--- src/rtl/counter_sweep_ctrl.sv ---
// Purpose: drives an up/down/load counter through N lo->hi->lo sweeps and then parks it at lo.
// Latency: LOAD takes 1 cycle and DONE takes 1 cycle; each sweep takes 2*(hi-lo) cycles.
// Backpressure: none. start is taken only in IDLE, and abort overrides everything.
module counter_sweep_ctrl #(
  parameter int CNT_WIDTH  = 3,
  parameter int LOOP_WIDTH = 4
) (
  input  logic                  clk,
  input  logic                  reset_n,
  input  logic                  start,
  input  logic                  abort,
  input  logic [CNT_WIDTH-1:0]  lo_bound,
  input  logic [CNT_WIDTH-1:0]  hi_bound,
  input  logic [LOOP_WIDTH-1:0] num_sweeps,
  input  logic [CNT_WIDTH-1:0]  counter_out,
  output logic                  load_en,
  output logic [CNT_WIDTH-1:0]  counter_in,
  output logic                  up_down,
  output logic                  busy,
  output logic                  sweep_done,
  output logic                  all_done,
  output logic                  cfg_err
);

  typedef enum logic [2:0] {
    S_IDLE,
    S_LOAD,
    S_UP,
    S_DOWN,
    S_DONE
  } state_t;

  localparam logic [CNT_WIDTH-1:0]  CNT_ONE  = CNT_WIDTH'(1);
  localparam logic [LOOP_WIDTH-1:0] LOOP_ONE = LOOP_WIDTH'(1);

  state_t                r_state;
  state_t                w_next;
  logic [CNT_WIDTH-1:0]  r_lo;
  logic [CNT_WIDTH-1:0]  r_hi;
  logic [LOOP_WIDTH-1:0] r_sweeps_left;
  logic                  r_sweep_done;
  logic                  r_cfg_err;

  logic w_accept;
  logic w_cfg_bad;
  logic w_at_top;
  logic w_at_bot;
  logic w_sweep_end;

  // A start is only seen in IDLE, and a simultaneous abort cancels it.
  assign w_accept  = (r_state == S_IDLE) && start && !abort;
  assign w_cfg_bad = (lo_bound >= hi_bound) || (num_sweeps == '0);

  // The turn is decided one step early, so the counter lands exactly on hi or lo
  // at the same edge that changes the direction. The inequalities still end the
  // sweep if something outside disturbs counter_out. Because lo < hi,
  // neither hi-1 nor lo+1 can wrap.
  assign w_at_top    = counter_out >= (r_hi - CNT_ONE);
  assign w_at_bot    = counter_out <= (r_lo + CNT_ONE);
  assign w_sweep_end = (r_state == S_DOWN) && w_at_bot && !abort;

  assign sweep_done = r_sweep_done;
  assign cfg_err    = r_cfg_err;

  // State register.
  always_ff @(posedge clk or negedge reset_n) begin
    if (!reset_n) begin
      r_state <= S_IDLE;
    end else begin
      r_state <= w_next;
    end
  end

  // Next-state logic plus the Moore decode of the counter controls and the status outputs.
  always_comb begin
    w_next     = r_state;
    load_en    = 1'b0;
    up_down    = 1'b1;
    counter_in = r_lo;
    busy       = 1'b1;
    all_done   = 1'b0;
    case (r_state)
      S_IDLE: begin
        load_en = 1'b1;
        busy    = 1'b0;
        if (w_accept && !w_cfg_bad) begin
          w_next = S_LOAD;
        end
      end
      S_LOAD: begin
        load_en = 1'b1;
        w_next  = S_UP;
      end
      S_UP: begin
        if (w_at_top) begin
          w_next = S_DOWN;
        end
      end
      S_DOWN: begin
        up_down = 1'b0;
        if (w_at_bot) begin
          w_next = (r_sweeps_left == LOOP_ONE) ? S_DONE : S_UP;
        end
      end
      S_DONE: begin
        load_en  = 1'b1;
        all_done = 1'b1;
        w_next   = S_IDLE;
      end
      default: begin
        w_next = S_IDLE;
      end
    endcase
    if (abort && (r_state != S_IDLE)) begin
      w_next = S_IDLE;
    end
  end

  // Capture the job config on any accepted start, and count down the sweeps as they complete.
  always_ff @(posedge clk or negedge reset_n) begin
    if (!reset_n) begin
      r_lo          <= '0;
      r_hi          <= '0;
      r_sweeps_left <= '0;
    end else if (w_accept) begin
      r_lo          <= lo_bound;
      r_hi          <= hi_bound;
      r_sweeps_left <= num_sweeps;
    end else if (w_sweep_end) begin
      r_sweeps_left <= r_sweeps_left - LOOP_ONE;
    end
  end

  // Registered one-cycle pulses for each finished sweep and for each rejected config.
  always_ff @(posedge clk or negedge reset_n) begin
    if (!reset_n) begin
      r_sweep_done <= 1'b0;
      r_cfg_err    <= 1'b0;
    end else begin
      r_sweep_done <= w_sweep_end;
      r_cfg_err    <= w_accept && w_cfg_bad;
    end
  end

endmodule

--- config.mk ---
export PLATFORM = ihp-sg13g2
export DESIGN_NAME = counter_sweep_ctrl
export DESIGN_NICKNAME = d
export VERILOG_FILES = /design/src/rtl/counter_sweep_ctrl.sv
export SDC_FILE = /design/constraint.sdc
export NUM_CORES = 1
export LEC_CHECK = 0
export ABC_AREA = 1
export BUFFER_PORTS_ARGS = -buffer_cell sg13g2_buf_4
export CORE_AREA = 20 20 83 86
export CTS_CLUSTER_SIZE = 7
export DETAILED_ROUTE_END_ITERATION = 10
export DIE_AREA = 0 0 103 106
export PLACE_DENSITY = 0.81
export SYNTH_ARGS = -nofsm -noshare
export SYNTH_HDL_FRONTEND = slang
export SYNTH_SLANG_ARGS = --single-unit
--- constraint.sdc ---
create_clock -name clk -period 2.06 [get_ports clk]
set_input_delay 0.103 -clock clk [delete_from_list [all_inputs] [get_ports clk]]
set_output_delay 0.103 -clock clk [all_outputs]
set_load 0.1 [all_outputs]
==> reports/results.tsv <==
stage	metric	value	unit
synthesis	Syn Std Cell Area	0.00174	sq mm
floorplan	DIE HEIGHT	106	um
critical_path	crit path cell chain	nor2_1, nand2_1, nor2b_2, buf_1, buf_1, mux2_1	
floorplan	Initial Util	0.462	
cts	clock sink count	15	
route	DRT antenna net count	0	
route	wl on Metal2	1810	um
power	peak supply drop	5480	uV
final_layout	commonest cells after routing, fill and taps aside	34 x nand2_1, 27 x inv_1, 25 x buf_4	
route	DR WL Metal4	81	um
cts	Num CTS Buffers	5	
cts	clk slew on worst S/H paths	0.04	ns
global_routing	global-route wire length before repair	5460	um
cts	Max Buffers Root-to-Sink	2	
min_path	Hold Startpoint	hi_bound[2]	
sta	final setup vio count	0	
sta	worst slew pin tran	0.374	ns
critical_path	Worst setup EP type	flop	
floorplan	I/O Pins	26	
power	Lkg Pwr	0.110	uW
global_routing	Total GRT Usage	0.0470	
route	final WL	3380	um
critical_path	Max stage delay on crit path	0.22	ns
sta	worst rel slew slack	0.851	
sta	achievable frequency	844	MHz
cts	# Post-CTS Setup Buffers	0	
placed_design	global placer's final weighted congestion	0.527	
final_layout	area delta synth->final	24.5	%
final_layout	register area	735	sq um
floorplan	Taps Inserted	0	
placed_design	Port Buffers	25	
sta	crit path time final	1.19	ns
floorplan	Die Area	0.0109	sq mm
cts	CTS tree	done	
critical_path	crit path from	r_state[1]$_DFFE_PN0P_	
critical_path	Setup crit start kind	flop	
sta	setup_tns	0	ns
critical_path	CP max stage cell	dfrbpq_1	
sta	fin. max-slew vios	0	
synthesis	Post-Syn Instances	144	
min_path	type of the worst min-delay path	primary input to flop	
route	Vias	962	
cts	Root Driver	buf_2	
cts	htree depth	2	
route	Avg WL per Cell	19.1	um
route	detailed-route vias per instance	5.44	
global_routing	vias in the first global route	936	
route	initial DRC count	33	
floorplan	Core Region	0.00377	sq mm
sta	clock skew	0.00283	ns
floorplan	width of the die	103	um
critical_path	Setup CP Type	flop to flop	
synthesis	cell taking the most area after synthesis	dfrbpq_1	
sta	Period Utilization, post-route	0.575	
synthesis	Synth Area per Inst	12.1	sq um
route	DR top layer	Metal4	
final_layout	share of layout cells above drive strength 1	0.192	
placed_design	hpwl dp	2880	um
power	PwrDens	625	mW/mm^2
sta	RSZ-0062 raised after global routing	no	
floorplan	# rows	16	
route	routed wl Metal3	1500	um
synthesis	Yosys top cell area share	0.421	
final_layout	ANT cells	0	
outcome	run status	complete, no violations	
final_layout	most common cell after layout, fill and taps aside	nand2_1	
cts	post-cts sizing count	0	
route	drt pass-1 iters	4	
critical_path	register-to-register setup slack	0.87	ns
critical_path	critical path required time	2.12	ns
global_routing	grt ovf	0	
final_layout	Layout Nets	195	
synthesis	#FFs+latches synth	15	
synthesis	Synth cell types	19	
global_routing	antenna violations before repair	0	
critical_path	R2R Path Start	r_state[1]$_DFFE_PN0P_	
sta	minimum hold slack	0.0930	ns
sta	max-fanout violation count	0	
cts	clock latency on the worst-skew pair	0.18	ns
critical_path	most frequent CP cell	buf_1	
critical_path	crit path DAT	1.25	ns
final_layout	filler instances	222	
global_routing	pin count of the biggest net entering global routing	9	
critical_path	worst-path fanout max	8	
synthesis	sequential cell area fraction in the yosys report	0.421	
critical_path	CP Buf/Inv Count	2	
final_layout	area of the multi-input gates	840	sq um
critical_path	delay-heaviest family, CP	simple AND/OR/NAND/NOR gates	
synthesis	total nets after synthesis	161	
route	drc violations	0	
cts	hold_buf cts	0	
synthesis	Synth area leaders	dfrbpq_1 42%, nand2_1 14%, o21ai_1 8.3%	
flow_run	Max-Cap Viols	0	
sta	final hold vios	0	
synthesis	synth warn	1	
cell type report:
type,instances,area share
multi-input cells,100,0.387
flip-flops and latches,15,0.339
repair buffers,29,0.181
inverters,27,0.0702
clock buffers,5,0.0209
clock inverters,1,0.00251
through the flow:
step,total power (uW),setup WS (ns),utilization,cell area [sq um],std cells
final,1360,0.875,0.575,2170,177
after global routing,1430,0.756,0.575,2170,177
after CTS,1360,0.864,0.575,2170,177
after detailed placement,1250,0.877,0.562,2120,171
after global placement,1230,0.949,0.562,2120,171
after floorplan,1070,0.408,-,1740,144
sequential cells by signal, summed over array words and instances (netlist names):
| name | count |
|---|---|
| sweep_done | 1 |
| r_state | 3 |
| counter_in | 3 |
| r_sweeps_left | 4 |
| cfg_err | 1 |
| r_hi | 3 |
cells in the mapped netlist, drive strengths merged:
cell type / instances
inv: 27
xnor2: 1
o21ai: 16
nand2: 35
buf: 2
nor3: 3
mux2: 1
a21oi: 6
nand3: 11
nand2b: 3
dfrbpq: 15
nand4: 1
nor2b: 6
nor2: 17
worst register-to-register path, stage delays in order, from the launching register on:
cell and delay [ns]:
dfrbpq_1 0.22, nor2_1 0.08, nand2_1 0.15, nor2b_2 0.11, buf_1 0.18, buf_1 0.16, mux2_1 0.18
path summary, 6_finish.rpt:
path                                                   to  depth (start not counted)
min in group asynchronous            sweep_done$_DFF_PN0_                          1
max in group asynchronous       counter_in[0]$_DFFE_PN0P_                          2
worst min register to register        r_hi[2]$_DFFE_PN0P_                          2
worst max register to register  counter_in[0]$_DFFE_PN0P_                          6
worst max-delay path            counter_in[0]$_DFFE_PN0P_                          6
worst min-delay path                  r_hi[2]$_DFFE_PN0P_                          3
cells by family (layout without fill, tap and decap cells):
family          count (synthesis)  count (layout)  synth area share
simple gates                   76              76             0.349
buf+inv                        29              62            0.0968
compound gates                 22              22             0.114
flops                          15              15             0.421
xor+xnor                        1               1           0.00832
mux                             1               1            0.0104
routing by layer:
layer   vias to the layer above  global-route usage
Metal5                        -                   0
Metal4                        0                   0
Metal3                       21              0.0718
Metal2                      417               0.124
Metal1                      524                   -
power breakdown:
part	total (uW)	switching, uW	internal [uW]
Combinational	630	425	205
Clock	110	61.1	49.2
Sequential	616	65.2	551
Total	1360	551	806
Note: power is estimated with default switching activity, not from simulation.
